File: config.mk
export PLATFORM = ihp-sg13g2
export DESIGN_NAME = conv_frame_ctrl
export DESIGN_NICKNAME = d
export VERILOG_FILES = /design/src/rtl/conv_pkg.sv /design/src/rtl/conv_kernel_shadow.sv /design/src/rtl/conv_frame_ctrl.sv
export SDC_FILE = /design/constraint.sdc
export NUM_CORES = 1
export LEC_CHECK = 0
export ABC_CLOCK_PERIOD_IN_PS = 3500
export BUFFER_PORTS_ARGS = -buffer_cell sg13g2_buf_2
export CAP_MARGIN = 25
export CORE_MARGIN = 20
export CORE_UTILIZATION = 57
export DETAILED_ROUTE_END_ITERATION = 10
export GPL_TIMING_DRIVEN = 0
export PLACE_DENSITY = 0.79
export SKIP_CTS_REPAIR_TIMING = 1
export SYNTH_ARGS = -nofsm -noshare
export SYNTH_HDL_FRONTEND = slang
export SYNTH_SLANG_ARGS = --single-unit
export TNS_END_PERCENT = 100
File: constraint.sdc
create_clock -name clk -period 3.5 [get_ports clk]
set_input_delay 0.35 -clock clk [delete_from_list [all_inputs] [get_ports clk]]
set_output_delay 0.35 -clock clk [all_outputs]
set_load 0.1 [all_outputs]
File: src/rtl/conv_pkg.sv
// Shared types and constants for the convolution frame controller.
// The drain watchdog is enabled by defining CONV_CTRL_TIMEOUT_EN.
package conv_pkg;

    localparam int unsigned KERNEL_TAPS = 9;
    localparam logic [3:0]  LAST_TAP    = 4'(KERNEL_TAPS - 1);

    typedef enum logic [2:0] {
        IDLE,
        LOAD,
        STREAM,
        DRAIN,
        DONE
    } ctrl_state_e;

    typedef enum logic [1:0] {
        ERR_NONE,
        ERR_DIM,
        ERR_ABORT,
        ERR_TIMEOUT
    } ctrl_err_e;

    function automatic logic tap_addr_ok(input logic [3:0] addr);
        return addr <= LAST_TAP;
    endfunction

endpackage

File: src/rtl/conv_kernel_shadow.sv
// Shadow bank of the 3x3 kernel taps: one write port from the CPU side and one
// combinational read port used while the taps are streamed into the core.
module conv_kernel_shadow
    import conv_pkg::*;
#(
    parameter int unsigned COEF_W = 16
) (
    input  logic              clk_i,
    input  logic              rst_ni,
    input  logic              wr_en_i,
    input  logic [3:0]        wr_addr_i,
    input  logic [COEF_W-1:0] wr_data_i,
    input  logic [3:0]        rd_addr_i,
    output logic [COEF_W-1:0] rd_data_o
);

    logic [COEF_W-1:0] taps_q [KERNEL_TAPS];

    always_ff @(posedge clk_i or negedge rst_ni) begin
        if (!rst_ni) begin
            for (int i = 0; i < KERNEL_TAPS; i++) begin
                taps_q[i] <= '0;
            end
        end else if (wr_en_i && tap_addr_ok(wr_addr_i)) begin
            taps_q[wr_addr_i] <= wr_data_i;
        end
    end

    assign rd_data_o = tap_addr_ok(rd_addr_i) ? taps_q[rd_addr_i] : '0;

endmodule

File: src/rtl/conv_frame_ctrl.sv
// Frame sequencer for the 3x3 convolution core: loads taps, gates W*H input pixels and
// counts (W-2)*(H-2) outputs. Define CONV_CTRL_TIMEOUT_EN to add the drain watchdog.
module conv_frame_ctrl
    import conv_pkg::*;
#(
    parameter int unsigned COEF_W      = 16,
    parameter int unsigned DIM_W       = 8
`ifdef CONV_CTRL_TIMEOUT_EN
    ,
    parameter int unsigned TIMEOUT_CYC = 4096
`endif
) (
    input  logic               clk,
    input  logic               rstn,
    input  logic               cfg_kernel_wr,
    input  logic [3:0]         cfg_kernel_addr,
    input  logic [COEF_W-1:0]  cfg_kernel_data,
    input  logic [DIM_W-1:0]   cfg_frame_w,
    input  logic [DIM_W-1:0]   cfg_frame_h,
    input  logic               start,
    input  logic               abort,
    input  logic               src_valid,
    output logic               src_ready,
    input  logic               sink_full,
    output logic               core_valid_in,
    output logic               core_kernel_wr,
    output logic [3:0]         core_kernel_addr,
    output logic [COEF_W-1:0]  core_kernel_data,
    input  logic               core_valid_out,
    output logic               busy,
    output logic               done,
    output logic [1:0]         err,
    output logic [2*DIM_W-1:0] out_count
);

    localparam int unsigned CNT_W = 2 * DIM_W;

    ctrl_state_e      state_q, state_d;
    ctrl_err_e        err_q, err_d;
    logic [3:0]       load_idx_q, load_idx_d;
    logic [CNT_W-1:0] pix_cnt_q, pix_cnt_d;
    logic [CNT_W-1:0] pix_total_q, pix_total_d;
    logic [CNT_W-1:0] target_q, target_d;
    logic [CNT_W-1:0] out_cnt_q, out_cnt_d;
    logic             done_q, done_d;

    logic             dims_ok;
    logic             count_out;
    logic [COEF_W-1:0] shadow_rd_data;

`ifdef CONV_CTRL_TIMEOUT_EN
    localparam int unsigned WDOG_W = $clog2(TIMEOUT_CYC + 1);
    // Cycles elapsed since the last core output (or since DRAIN entry).
    logic [WDOG_W-1:0] wdog_q, wdog_d;
`endif

    conv_kernel_shadow #(
        .COEF_W (COEF_W)
    ) u_shadow (
        .clk_i     (clk),
        .rst_ni    (rstn),
        .wr_en_i   (cfg_kernel_wr && !busy),
        .wr_addr_i (cfg_kernel_addr),
        .wr_data_i (cfg_kernel_data),
        .rd_addr_i (load_idx_q),
        .rd_data_o (shadow_rd_data)
    );

    assign busy    = (state_q == LOAD) || (state_q == STREAM) || (state_q == DRAIN);
    assign dims_ok = (cfg_frame_w >= DIM_W'(3)) && (cfg_frame_h >= DIM_W'(3));

    assign src_ready        = (state_q == STREAM) && src_valid && !sink_full;
    assign core_valid_in    = src_ready;
    assign core_kernel_wr   = (state_q == LOAD);
    assign core_kernel_addr = (state_q == LOAD) ? load_idx_q : 4'd0;
    assign core_kernel_data = (state_q == LOAD) ? shadow_rd_data : '0;
    assign done             = done_q;
    assign err              = err_q;
    assign out_count        = out_cnt_q;

    // Outputs saturate at the target so stray pulses cannot push the count past it.
    assign count_out = ((state_q == STREAM) || (state_q == DRAIN)) && core_valid_out &&
                       (out_cnt_q != target_q);

    always_comb begin
        state_d     = state_q;
        err_d       = err_q;
        load_idx_d  = load_idx_q;
        pix_cnt_d   = pix_cnt_q;
        pix_total_d = pix_total_q;
        target_d    = target_q;
        out_cnt_d   = out_cnt_q;
        done_d      = 1'b0;
`ifdef CONV_CTRL_TIMEOUT_EN
        wdog_d      = '0;
`endif

        if (count_out) begin
            out_cnt_d = out_cnt_q + CNT_W'(1);
        end

        unique case (state_q)
            IDLE, DONE: begin
                if (start && !abort) begin
                    if (dims_ok) begin
                        state_d     = LOAD;
                        err_d       = ERR_NONE;
                        load_idx_d  = 4'd0;
                        pix_cnt_d   = '0;
                        out_cnt_d   = '0;
                        pix_total_d = CNT_W'(cfg_frame_w) * CNT_W'(cfg_frame_h);
                        target_d    = CNT_W'(cfg_frame_w - DIM_W'(2)) *
                                      CNT_W'(cfg_frame_h - DIM_W'(2));
                    end else begin
                        err_d = ERR_DIM;
                    end
                end
            end
            LOAD: begin
                if (load_idx_q == LAST_TAP) begin
                    state_d = STREAM;
                end else begin
                    load_idx_d = load_idx_q + 4'd1;
                end
            end
            STREAM: begin
                if (src_ready) begin
                    pix_cnt_d = pix_cnt_q + CNT_W'(1);
                    if (pix_cnt_q == pix_total_q - CNT_W'(1)) begin
                        state_d = DRAIN;
                    end
                end
            end
            DRAIN: begin
`ifdef CONV_CTRL_TIMEOUT_EN
                wdog_d = core_valid_out ? WDOG_W'(1) : wdog_q + WDOG_W'(1);
`endif
                if (out_cnt_d == target_q) begin
                    state_d = DONE;
                    done_d  = 1'b1;
`ifdef CONV_CTRL_TIMEOUT_EN
                end else if (wdog_d == WDOG_W'(TIMEOUT_CYC)) begin
                    state_d = DONE;
                    done_d  = 1'b1;
                    err_d   = ERR_TIMEOUT;
`endif
                end
            end
            default: begin
                state_d = IDLE;
            end
        endcase

        if (abort && busy) begin
            state_d = IDLE;
            err_d   = ERR_ABORT;
            done_d  = 1'b0;
        end
    end

    always_ff @(posedge clk or negedge rstn) begin
        if (!rstn) begin
            state_q     <= IDLE;
            err_q       <= ERR_NONE;
            load_idx_q  <= 4'd0;
            pix_cnt_q   <= '0;
            pix_total_q <= '0;
            target_q    <= '0;
            out_cnt_q   <= '0;
            done_q      <= 1'b0;
        end else begin
            state_q     <= state_d;
            err_q       <= err_d;
            load_idx_q  <= load_idx_d;
            pix_cnt_q   <= pix_cnt_d;
            pix_total_q <= pix_total_d;
            target_q    <= target_d;
            out_cnt_q   <= out_cnt_d;
            done_q      <= done_d;
        end
    end

`ifdef CONV_CTRL_TIMEOUT_EN
    always_ff @(posedge clk or negedge rstn) begin
        if (!rstn) begin
            wdog_q <= '0;
        end else begin
            wdog_q <= wdog_d;
        end
    end
`endif

endmodule

File: ihp-sg13g2_excerpts/config.mk
# Excerpt of ihp-sg13g2/config.mk
# The design's config.mk overrides what is set with ?=.
export DONT_USE_CELLS += \
sg13g2_lgcp_1 \
sg13g2_sighold \
sg13g2_slgcp_1 \
sg13g2_dfrbp_2
export IO_PLACER_V ?= Metal2
export IO_PLACER_H ?= Metal3
export MIN_ROUTING_LAYER    ?= Metal2
export MAX_ROUTING_LAYER    ?= Metal5
File: ihp-sg13g2_excerpts/tech.lef
# Excerpt of ihp-sg13g2/lef/sg13g2_tech.lef
LAYER Metal1
  TYPE ROUTING ;
  DIRECTION HORIZONTAL ;
  PITCH 0.42 ;
  WIDTH 0.16 ;
END Metal1
LAYER Metal2
  TYPE ROUTING ;
  DIRECTION VERTICAL ;
  PITCH 0.48 ;
  WIDTH 0.20 ;
END Metal2
LAYER Metal3
  TYPE ROUTING ;
  DIRECTION HORIZONTAL ;
  PITCH 0.42 ;
  WIDTH 0.20 ;
END Metal3
LAYER Metal4
  TYPE ROUTING ;
  DIRECTION VERTICAL ;
  PITCH 0.48 ;
  WIDTH 0.20 ;
END Metal4
LAYER Metal5
  TYPE ROUTING ;
  DIRECTION HORIZONTAL ;
  PITCH 0.42 ;
  WIDTH 0.20 ;
END Metal5
# Excerpt of ihp-sg13g2/lef/sg13g2_stdcell.lef
SITE CoreSite
  CLASS CORE ;
  SIZE 0.48 BY 3.78 ;
END CoreSite
File: ihp-sg13g2_excerpts/setRC.tcl
# Excerpt of ihp-sg13g2/setRC.tcl
# Resistance in kohm and capacitance in pF, per um of wire. Final timing uses extracted values instead.
set_layer_rc -layer Metal2 -resistance 2.53519E-03 -capacitance 1.69121E-04
set_layer_rc -layer Metal3 -resistance 1.54329E-03 -capacitance 1.82832E-04
set_layer_rc -layer Metal4 -resistance 6.31424E-04 -capacitance 1.66454E-04
set_layer_rc -layer Metal5 -resistance 6.84051E-04 -capacitance 8.57431E-05
set_wire_rc -signal -resistance 2.07259E-03 -capacitance 1.73072E-04
set_wire_rc -clock -resistance 2.48603E-03 -capacitance 1.44812E-04
File: ihp-sg13g2_excerpts/cells.lib
/* An excerpt, not the whole library; the values are those that the flow read. It holds, for a
   selection of cell families, the type with the most total area after synthesis (run 1). It also
   covers part of the worst setup path after layout (run 1). Delay tables are given for some arcs of
   that path. Other cells, attributes and tables are omitted. */
/* ihp-sg13g2/lib/sg13g2_stdcell_typ_1p20V_25C.lib */
library (sg13g2_stdcell_typ_1p20V_25C) {
  delay_model : table_lookup;
  capacitive_load_unit (1,pf);
  leakage_power_unit : "1pW";
  time_unit : "1ns";
  voltage_unit : "1V";
  input_threshold_pct_fall : 50;
  input_threshold_pct_rise : 50;
  nom_temperature : 25;
  nom_voltage : 1.2;
  output_threshold_pct_fall : 50;
  output_threshold_pct_rise : 50;
  slew_lower_threshold_pct_fall : 20;
  slew_lower_threshold_pct_rise : 20;
  slew_upper_threshold_pct_fall : 80;
  slew_upper_threshold_pct_rise : 80;
  operating_conditions (sg13g2_stdcell_typ_1p20V_25C) {
    process : 1;
    temperature : 25;
    voltage : 1.2;
  }
  lu_table_template (TIMING_DELAY_7x7ds1) {
    variable_1 : input_net_transition;
    variable_2 : total_output_net_capacitance;
  }
  cell (sg13g2_a21oi_2) {
    area : 14.5152;
    pin (Y) {
      direction : "output";
      function : "!((A1*A2)+B1)";
      max_capacitance : 0.6;
      timing () {
        related_pin : "A2";
        timing_sense : negative_unate;
        timing_type : combinational;
        cell_fall (TIMING_DELAY_7x7ds1) {
          index_1 ("0.0186, 0.0966, 0.174, 0.3294, 0.6408, 1.263, 2.5074");
          index_2 ("0.001, 0.0468, 0.078, 0.1296, 0.216, 0.36, 0.6");
          values ( \
            "0.0407251, 0.137925, 0.202065, 0.307787, 0.48467, 0.778815, 1.269", \
            "0.0687005, 0.175312, 0.239961, 0.345859, 0.522582, 0.817359, 1.30722", \
            "0.0866366, 0.20758, 0.274904, 0.381935, 0.558917, 0.853367, 1.34405", \
            "0.11129, 0.26087, 0.336004, 0.449969, 0.630277, 0.925324, 1.41572", \
            "0.144108, 0.344108, 0.436008, 0.566609, 0.763178, 1.06845, 1.56157", \
            "0.187736, 0.467709, 0.587161, 0.751876, 0.984449, 1.32542, 1.84446", \
            "0.247789, 0.635837, 0.80511, 1.02643, 1.32488, 1.7403, 2.3329" \
          );
        }
      }
    }
    pin (A1) {
      direction : "input";
      capacitance : 0.00581304;
    }
    pin (A2) {
      direction : "input";
      capacitance : 0.00608028;
    }
    pin (B1) {
      direction : "input";
      capacitance : 0.00564011;
    }
  }
  cell (sg13g2_dfrbpq_1) {
    area : 48.9888;
    cell_leakage_power : 510.516;
    pin (Q) {
      direction : "output";
      function : "IQ";
      max_capacitance : 0.3;
    }
    pin (CLK) {
      direction : "input";
      capacitance : 0.00276968;
    }
    pin (D) {
      direction : "input";
      capacitance : 0.00141962;
    }
    pin (RESET_B) {
      direction : "input";
      capacitance : 0.00508666;
    }
    ff (IQ,IQN) {
      clear : "RESET_B'";
      clocked_on : "CLK";
      next_state : "D";
    }
  }
  cell (sg13g2_mux2_1) {
    area : 18.144;
    cell_leakage_power : 246.339;
    pin (X) {
      direction : "output";
      function : "(!S*A0)+(S*A1)";
      max_capacitance : 0.3;
    }
    pin (A0) {
      direction : "input";
      capacitance : 0.00278055;
    }
    pin (A1) {
      direction : "input";
      capacitance : 0.00288461;
    }
    pin (S) {
      direction : "input";
      capacitance : 0.00505031;
    }
  }
  cell (sg13g2_o21ai_1) {
    area : 9.072;
    pin (Y) {
      direction : "output";
      function : "!((A1+A2)*B1)";
      max_capacitance : 0.3;
      timing () {
        related_pin : "A2";
        timing_sense : negative_unate;
        timing_type : combinational;
        cell_rise (TIMING_DELAY_7x7ds1) {
          index_1 ("0.0186, 0.0966, 0.174, 0.3294, 0.6408, 1.263, 2.5074");
          index_2 ("0.001, 0.0234, 0.039, 0.0648, 0.108, 0.18, 0.3");
          values ( \
            "0.0584838, 0.216364, 0.323736, 0.501108, 0.797254, 1.29094, 2.11355", \
            "0.0878974, 0.251992, 0.359716, 0.537206, 0.834034, 1.32767, 2.1505", \
            "0.108542, 0.286795, 0.394957, 0.572486, 0.869307, 1.3633, 2.186", \
            "0.138326, 0.351492, 0.466028, 0.646014, 0.942668, 1.43697, 2.25916", \
            "0.182284, 0.454787, 0.590403, 0.787454, 1.09313, 1.58775, 2.4096", \
            "0.246029, 0.602823, 0.773941, 1.01491, 1.36082, 1.8818, 2.7062", \
            "0.341258, 0.812032, 1.03885, 1.34698, 1.78162, 2.39048, 3.28783" \
          );
        }
      }
    }
    pin (A1) {
      direction : "input";
      capacitance : 0.00337155;
    }
    pin (A2) {
      direction : "input";
      capacitance : 0.0033406;
    }
    pin (B1) {
      direction : "input";
      capacitance : 0.00320963;
    }
  }
  cell (sg13g2_xnor2_1) {
    area : 14.5152;
    cell_leakage_power : 194.767;
    pin (Y) {
      direction : "output";
      function : "!(A^B)";
      max_capacitance : 0.3;
    }
    pin (A) {
      direction : "input";
      capacitance : 0.00562179;
    }
    pin (B) {
      direction : "input";
      capacitance : 0.00508831;
    }
  }
}
# The excerpt's cells in the synthesized netlist (run 1)
# synth_cell_usage
lib_cell	count	total_area_um2
dfrbpq_1	217	10630.6
mux2_1	170	3084.5
xnor2_1	177	2569.2
o21ai_1	242	2195.4
a21oi_2	2	29.0
types not in the excerpt (30)	1493	14239.8
all cells	2301	32748.4

# Worst setup path after layout (run 1), arc by arc
# Extracted parasitics: loads include the wires, and delays are computed at the effective capacitance, not at the whole load.
# layout_path_start
path_type	in2reg
port_arrival_ns	0.3500
# layout_arcs
lib_cell	pins	edges	input_wire_delay_ns	in_slew_ns	fanout	load_cap_pF	cell_delay_ns
buf_4	A -> X	fall -> fall	0.0001	0.0002	2	0.0276	0.0717
buf_4	A -> X	fall -> fall	0.0003	0.0340	8	0.0515	0.1046
nor4_2	D -> Y	fall -> rise	0.0004	0.0530	1	0.0064	0.1058
buf_2	A -> X	rise -> rise	0.0001	0.1165	3	0.0331	0.1493
buf_8	A -> X	rise -> rise	0.0010	0.0783	3	0.0187	0.0918
xnor2_1	A -> Y	rise -> rise	0.0002	0.0253	4	0.0267	0.2080
buf_1	A -> X	rise -> rise	0.0006	0.2518	1	0.0054	0.1319
a221oi_1	A1 -> Y	rise -> fall	0.0000	0.0398	2	0.0102	0.1030
o21ai_1	A1 -> Y	fall -> rise	0.0001	0.1041	1	0.0045	0.1226
buf_2	A -> X	rise -> rise	0.0000	0.0897	4	0.0172	0.1153
nand3_1	C -> Y	rise -> fall	0.0001	0.0472	3	0.0143	0.1480
buf_1	A -> X	fall -> fall	0.0001	0.1456	1	0.0076	0.1149
[4 not listed]	--	--	--	--	--	--	--
a21oi_2	A2 -> Y	fall -> rise	0.0001	0.0574	4	0.0173	0.1135
nor2_2	B -> Y	rise -> fall	0.0002	0.0990	4	0.0196	0.0793
a22oi_1	A2 -> Y	fall -> rise	0.0003	0.0553	2	0.0082	0.1179
nand4_1	D -> Y	rise -> fall	0.0001	0.1054	2	0.0097	0.1812
o21ai_1	A2 -> Y	fall -> rise	0.0002	0.1451	1	0.0064	0.1427
a21oi_2	A2 -> Y	rise -> fall	0.0000	0.1162	2	0.0103	0.0955
nor2_2	B -> Y	fall -> rise	0.0001	0.0573	1	0.0093	0.0690
buf_8	A -> X	rise -> rise	0.0000	0.0601	3	0.0124	0.0804
buf_2	A -> X	rise -> rise	0.0001	0.0217	4	0.0249	0.0939
mux2_1	S -> X	rise -> fall	0.0003	0.0602	1	0.0129	0.1914
nor3_2	C -> Y	fall -> rise	0.0003	0.0633	1	0.0083	0.0930
a21o_1	B1 -> X	rise -> rise	0.0001	0.0936	1	0.0026	0.0906
# layout_path_end
t_arrival_ns	3.7784
required_ns	3.6809
slack_ns	-0.0974

==> results of run 1 <==
## where the power goes
group	switching [W]	total (W)	internal, W
combinational	0.00247	0.00452	0.00205
clock	0.000709	0.00201	0.00130
sequential	0.000360	0.00509	0.00473
total	0.00354	0.0116	0.00808
## layout by cell type (no fill, tap or decap), drive strengths merged, types with 39 or more instances in the layout
cell	Yosys	layout
buf	272	591
nand2	244	244
o21ai	242	242
dfrbpq	217	217
nor2	180	180
xnor2	177	177
mux2	170	170
a21oi	148	148
nand3	65	65
nand2b	57	57
inv	55	56
xor2	55	55
and2	53	53
nor2b	48	48
nor3	47	47
a221oi	42	42
or2	41	41
a22oi	39	39
## final cells by class
class	count	share of cell area, %
plain buffers	262	5.91
flip-flops and latches	217	28.7
clock buffers	34	3.87
clock inverters	1	0.0147
inverters	55	0.808
repair buffers	295	7.09
multi-input cells	1757	53.6
## path summary, 6_finish.rpt
check / end / depth (start not counted) / slack [ns] / startpoint
worst min-delay path: u_shadow.taps_q[19] / 2 / 0.25 / cfg_kernel_data[3]
max in group asynchronous: u_shadow.taps_q[56] / 6 / 2.10 / rstn
worst max-delay path: target_q[13] / 28 / -0.1 / cfg_frame_w[3]
worst min register to register: target_q[1] / 2 / 0.29 / target_q[1]
worst max register to register: state_q[1] / 24 / 0.28 / out_count[11]
min in group asynchronous: u_shadow.taps_q[16] / 3 / 0.62 / rstn
## sequential cells by signal, indices dropped and copies added, names as in the netlist, 2 cells and up
signal	flops
state_q	3
out_count	16
pix_cnt_q	16
pix_total_q	16
load_idx_q	4
target_q	15
err	2
u_shadow.taps_q	144
## per-stage QoR
stage               hold WS, ns  area [um^2]  utilization (%)
finish                    0.252        37000             66.0
global route              0.231        37000             66.0
global placement          0.282        33200             59.2
floorplan                 0.270        32700                -
CTS                       0.234        35900             63.9
detailed placement        0.287        34400             61.3
## metal layers
metal   global-route usage [%]  wire (um)  vias up
Metal1                       -          -     8699
Metal2                    31.5      37400     8398
Metal3                    19.7      33500     1223
Metal4                    1.81       9090      128
Metal5                   0.487       1320        -
## logic make-up (layout without fill, tap and decap cells)
group,count (synthesis),after routing
and+or+nand+nor,819,819
AOI/OAI and AO/OA,504,504
buffers and inverters,327,647
xor gates and xnor gates,232,232
DFF,217,217
muxes,202,202
## worst register-to-register path, delay by kind of cell, from the launching register on
kind / cells / stage delay, ns
DFF: 1 / 0.21
AOI/OAI and AO/OA: 2 / 0.20
buffers and inverters: 6 / 0.70
xor gates and xnor gates: 3 / 0.38
and+or+nand+nor: 13 / 1.59
==> reports/results.txt, run 1 <==
status: finished with violations
violated checks: setup timing
final hold viol count: 0
XOR/XNOR Fraction of Synth Area: 10.3%
area taken by multi-input logic gates: 19800 um^2
largest cells by area after synthesis: dfrbpq_1 (32%), mux2_1 (9.4%), xnor2_1 (7.8%), o21ai_1 (6.7%), nand2_1 (5.4%)
Pleak: 1430 nW
Clock Tree Root: buf_8
CTS H-tree depth: 2
placed cells: 2518
ys flop type: dfrbpq_1
register area share after synthesis: 32.5%
drt pass-1 iters: 6
Layout fillers: 2753
count of different cell masters after synthesis: 35
Worst Setup Start Kind: primary input
simple-gate portion of the synthesized area: 21.3%
total power: 0.0116 W
vias in the first global route: 17300
clk sinks: 217
die area: 78200 um^2
GRT Total Usage: 13.0%
crit-path max FO: 8
YS warnings: 1
number of vias per cell: 7.04
die width: 280 um
Cell Count, Final, Fillers Out: 2621
fmax: 278 MHz
Yosys top cell area share: 32.5%
synthesized area per cell: 14.2 um^2
Area growth syn-to-layout: 13.1%
GRT overflow: 0
multiplexer share of the synthesized area: 13.1%
later-pin clock latency in the skew report: 0.31 ns
RSZ-0062 raised after global routing: true
row cnt: 62
first-pass GRT wire length: 121000 um
antenna violations before repair: 0
max-fanout violation count: 0
DRC violations left: 0
Syn Inst Count: 2301
Max Cap Viol: 0
DRT antenna net count: 0
Top delay family on crit path: simple AND/OR/NAND/NOR gates
CTS tree: done
Die Ht: 280 um
wire per inst: 31.0 um
Cell Pwr Density: 314 nW/um^2
syn_nets: 2345
Routed WL: 81300 um
part of the cycle the worst path needs: 103%
WP buf/inv: 9
minimum clock period: 3.60 ns
Initial DRC Count: 1590
cell mode on critical path: buf_2
top cells by count, synth: nand2_1 (244), o21ai_1 (242), buf_1 (223)
clk slew on worst S/H paths: 0.03 ns
port buffer count: 52
Hold/Removal Path Class: in -> reg
Slew @ Worst Pin: 0.445 ns
final net count: 2665
final setup TNS: -0.232 ns
largest family of logic cells by synthesized area: simple AND/OR/NAND/NOR gates
critical path's largest stage delay: 0.21 ns
Tapcells: 0
Setup CP Type: in -> reg
number of synthesized register bits: 217
Yosys top cell by area: dfrbpq_1
Setup violations, final: 3
core area: 56100 um^2
cell area after synthesis: 32700 um^2
Layout Skew: 0.0150 ns
routed vias: 18400
register area: 10600 um^2
post-DP HPWL: 63800 um
VDD IR-drop max: 7.03 mV
CP max-delay cell: xnor2_1
Max-Slew Margin vs Limit: 82.2%
largest net degree at the start of global routing: 9
num ports: 87
Compound-Gate Fraction of Synth Area: 15.3%
fin worst setup slack: -0.0974 ns
post-place setup slack: -1.15 ns
CP Data Required Time: 3.68 ns
most numerous cell in the Yosys netlist: nand2_1
CTS Buffer Depth: 3
initial core utilization: 58.3%
RD Place Congestion: 0.563
max-slew violations: 0
WP data arrival: 3.78 ns
ANT cells: 0
cts bufs inserted: 33
share of post-route cells with drive strength above 1: 9.39%
CP Capture Type: register
No activity file was read; power rests on OpenSTA's default activity.
==> inputs of run 2 (changes only) <==
Settings changed: CORE_ASPECT_RATIO set to 0.8.
==> run 2 against run 1 <==
The flow still finishes with violations (setup timing); critical endpoint is now target_q[15]; worst setup slack better by 0.023 ns; clock skew shrank 0.0072 ns; via count down 1.6%; combinational power is essentially flat; sequential power hardly changed; register-to-register slack lost 0.14 ns; worst hold slack improved by 0.0022 ns.
==> reports/results.txt, run 2 (same netlist as run 1, synthesis figures left out) <==
status: finished with violations
violated checks: setup timing
WHS Endpoint: u_shadow.taps_q[79]
later-pin clock latency in the skew report: 0.30 ns
antenna violations before repair: 0
minimum clock period: 3.57 ns
most frequent cells in the layout: buf_1 (380), o21ai_1 (242), nand2_1 (239)
core area: 56600 um^2
WHS Path Cells: 2
die width: 308 um
VDD IR-drop max: 8.17 mV
Setup CP Type: in -> reg
Hold/Removal Path Class: in -> reg
Clock Tree Root: buf_8
reg2reg end: state_q[1]
GRT overflow: 0
Worst Reg2Reg Path Length in Cells: 25
Worst Setup SP: cfg_frame_h[2]
largest register by flop count: u_shadow.taps_q
wire per inst: 30.9 um
Worst Setup Start Kind: primary input
post-DP HPWL: 63000 um
Initial DRC Count: 1514
start of the worst register-to-register path: out_count[3]
max-slew violations: 0
Die Ht: 254 um
drt pass-1 iters: 5
area of placed instances: 34400 um^2
Area growth syn-to-layout: 13.0%
Cell Count, Final, Fillers Out: 2614
RSZ-0062 raised after global routing: true
final hold viol count: 0
area taken by multi-input logic gates: 19800 um^2
initial core utilization: 57.9%
vias in the first global route: 17300
placed cells: 2516
routed vias: 18200
number of vias per cell: 6.94
CP Data Required Time: 3.66 ns
fmax: 280 MHz
part of the cycle the worst path needs: 102%
RD Place Congestion: 0.577
crit-path max FO: 8
reg-to-reg slack, setup: 0.14 ns
CTS H-tree depth: 2
final setup TNS: -0.0881 ns
most common cell after layout, fill and taps aside: buf_1
final std cell area, no fill: 37000 um^2
num ports: 87
fin worst setup slack: -0.0748 ns
WP data arrival: 3.73 ns
die area: 78400 um^2
first-pass GRT wire length: 120000 um
cell mode on critical path: buf_4
CTS tree: done
port buffer count: 52
DRT antenna net count: 0
row cnt: 56
CP max-delay cell: a221oi_1
cts bufs inserted: 33
Worst Min Path Start: cfg_kernel_data[15]
Max Cap Viol: 0
Max-Slew Margin vs Limit: 82.0%
clk sinks: 217
GRT Total Usage: 12.8%
Layout Skew: 0.00782 ns
max-fanout violation count: 0
Slew @ Worst Pin: 0.452 ns
Cell Pwr Density: 315 nW/um^2
Layout fillers: 2783
final net count: 2658
max reg flops: 144
register area: 10600 um^2
DRC violations left: 0
ANT cells: 0
clk slew on worst S/H paths: 0.03 ns
Setup violations, final: 2
Routed WL: 80700 um
Tapcells: 0
Pleak: 1460 nW
WHS: 0.255 ns
share of post-route cells with drive strength above 1: 9.49%
largest net degree at the start of global routing: 9
CTS Buffer Depth: 3
critical path's largest stage delay: 0.25 ns
CP Capture Type: register
==> run 2: cell types whose count changed in the layout (fill, tap and decap cells not counted), moves of 4 or more <==
cell | before | now
buf_1 | 393 | 380
buf_2 | 115 | 125
nand2_1 | 235 | 239
buf_8 | 18 | 14
nand2_2 | 9 | 5
==> run 2: layout make-up <==
class	instances	area share, %
buffer	263	6.07
sequential	217	28.7
multi-input combinational	1757	53.6
clock buffer	34	3.87
timing repair buffer	287	6.93
inverter	55	0.809
clock inverter	1	0.0147
==> run 2: worst max-delay path, delay by kind of cell <==
family          cells  cell delay, ns
simple gates        8            0.82
compound gates      8            1.01
buf+inv            10            1.05
xor+xnor            4            0.49
==> run 2: stage by stage <==
step           util, %  total power (W)  worst slack, ns
6_report          65.4           0.0116          -0.0748
5_1_grt           65.4           0.0121           -0.276
4_1_cts           63.3           0.0114           -0.827
3_5_place_dp      60.8          0.00939            -1.14
3_3_place_gp      58.7          0.00914           -0.440
2_1_floorplan        -          0.00836           0.0454
==> run 2: worst max path at each step <==
stage / end / depth (start not counted)
after floorplan: target_q[15] / 28
after detailed placement: pix_total_q[14] / 29
after CTS: pix_total_q[14] / 29
after global placement: target_q[15] / 26
final: target_q[15] / 30
after global routing: target_q[15] / 30
==> run 2: report_power, final <==
| group | switching (W) | internal, W |
|---|---|---|
| sequential | 0.000370 | 0.00473 |
| clock | 0.000715 | 0.00130 |
| combinational | 0.00249 | 0.00205 |
==> run 2: layer usage <==
layer	up-vias	wire (um)	global-route usage, %
Metal1	8663	-	-
Metal2	8309	35600	28.2
Metal3	1042	37300	22.6
Metal4	136	6540	0.760
Metal5	-	1270	0.127
==> inputs of run 3 (changes only) <==
Settings changed: CORE_UTILIZATION 57 to 58, CTS_BUF_LIST set to sg13g2_buf_4 sg13g2_buf_8, PLACE_DENSITY 0.79 to 0.8, SKIP_LAST_GASP set to 1.
==> run 3 against run 2 <==
The run still ends with setup timing unresolved; core utilization up 1.1 points; cell area down 0.89%; clock power down 35%; worst setup slack worse by 0.25 ns; clock skew about the same.
==> reports/results.txt, run 3 (same netlist as run 1, synthesis figures left out) <==
CTS Buffer Depth: 3
Layout fillers: 2664
total power: 0.0111 W
most common cell after layout, fill and taps aside: buf_1
crit-path max FO: 8
routed vias: 18300
max-slew violations: 0
share of post-route cells with drive strength above 1: 9.31%
most frequent cells in the layout: buf_1 (436), o21ai_1 (242), nand2_1 (236)
clk slew on worst S/H paths: 0.03 ns
Die Ht: 253 um
largest register by flop count: u_shadow.taps_q
final std cell area, no fill: 36700 um^2
core area: 55200 um^2
DRT antenna net count: 0
Area growth syn-to-layout: 12.0%
vias in the first global route: 17600
fmax: 262 MHz
max reg flops: 144
status: finished with violations
later-pin clock latency in the skew report: 0.27 ns
first-pass GRT wire length: 121000 um
Max-Slew Margin vs Limit: 81.7%
fin worst setup slack: -0.321 ns
area of placed instances: 34400 um^2
largest net degree at the start of global routing: 9
Max Cap Viol: 0
GRT Total Usage: 12.9%
wire per inst: 30.7 um
Setup violations, final: 6
final net count: 2708
row cnt: 55
critical path's largest stage delay: 0.20 ns
Cell Pwr Density: 303 nW/um^2
Hold/Removal Path Class: in -> reg
Routed WL: 81700 um
minimum clock period: 3.82 ns
die width: 306 um
CP Capture Type: register
WP data arrival: 3.95 ns
CTS H-tree depth: 2
ANT cells: 0
cts bufs inserted: 33
initial core utilization: 59.3%
Slew @ Worst Pin: 0.459 ns
CP Data Required Time: 3.63 ns
RSZ-0062 raised after global routing: true
cell mode on critical path: buf_1
DRC violations left: 0
post-DP HPWL: 63200 um
WHS: 0.280 ns
clk sinks: 217
Initial DRC Count: 1668
Layout Skew: 0.00771 ns
num ports: 87
drt pass-1 iters: 5
number of vias per cell: 6.88
RD Place Congestion: 0.594
Worst Setup Start Kind: primary input
antenna violations before repair: 0
CP max-delay cell: or3_1
Pleak: 1390 nW
GRT overflow: 0
max-fanout violation count: 0
port buffer count: 52
final hold viol count: 0
part of the cycle the worst path needs: 109%
VDD IR-drop max: 5.75 mV
Setup CP Type: in -> reg
die area: 77200 um^2
CTS tree: done
Clock Tree Root: buf_8
violated checks: setup timing
Tapcells: 0
run 3: layout make-up:
type | instances | area [um^2] | area share, %
multi-input combinational | 1757 | 19900 | 54.1
sequential | 217 | 10600 | 29.0
timing repair buffer | 339 | 2910 | 7.92
buffer | 261 | 2190 | 5.97
clock buffer | 33 | 778 | 2.12
inverter | 55 | 299 | 0.816
clock inverter | 2 | 23.6 | 0.0643
run 3: worst paths after layout:
kind / slack [ns] / start / endpoint / depth (start not counted)
hold reg to reg: 0.30 / target_q[6] / target_q[6] / 2
hold / removal: 0.28 / cfg_kernel_data[9] / u_shadow.taps_q[73] / 2
max in group asynchronous: 2.14 / rstn / u_shadow.taps_q[19] / 6
setup reg to reg: 0.26 / out_count[13] / state_q[1] / 24
setup / recovery: -0.32 / cfg_frame_w[2] / target_q[8] / 36
min in group asynchronous: 0.68 / rstn / u_shadow.taps_q[69] / 3
run 3: per-stage QoR:
stage          instances  TNS, ns  utilization (%)  setup WS [ns]
6_report            2664    -1.09             66.5         -0.321
5_1_grt             2664    -2.43             66.5         -0.436
4_1_cts             2552    -4.26             63.8         -0.626
3_5_place_dp        2517    -7.64             62.4         -0.890
3_3_place_gp        2353    -2.07             60.2         -0.450
2_1_floorplan       2301        0                -         0.0454
run 3: report_power, final:
| part | internal, W | total [W] | switching, W |
|---|---|---|---|
| logic | 0.00213 | 0.00469 | 0.00256 |
| clock network | 0.000702 | 0.00132 | 0.000622 |
| registers | 0.00472 | 0.00508 | 0.000364 |
run 3: metal layers:
layer	routed length [um]	track usage (%)	vias to the layer above
Metal5	1010	0.181	-
Metal2	36500	28.5	8398
Metal1	-	-	8758
Metal3	37700	22.6	1070
Metal4	6520	1.06	110
run 3: worst max-delay path, delay by kind of cell:
family                 cells  cell delay [ns]
AND/OR/NAND/NOR            6             0.79
buffers and inverters     23             1.96
AO/OA/AOI/OAI              3             0.34
XOR/XNOR                   4             0.52
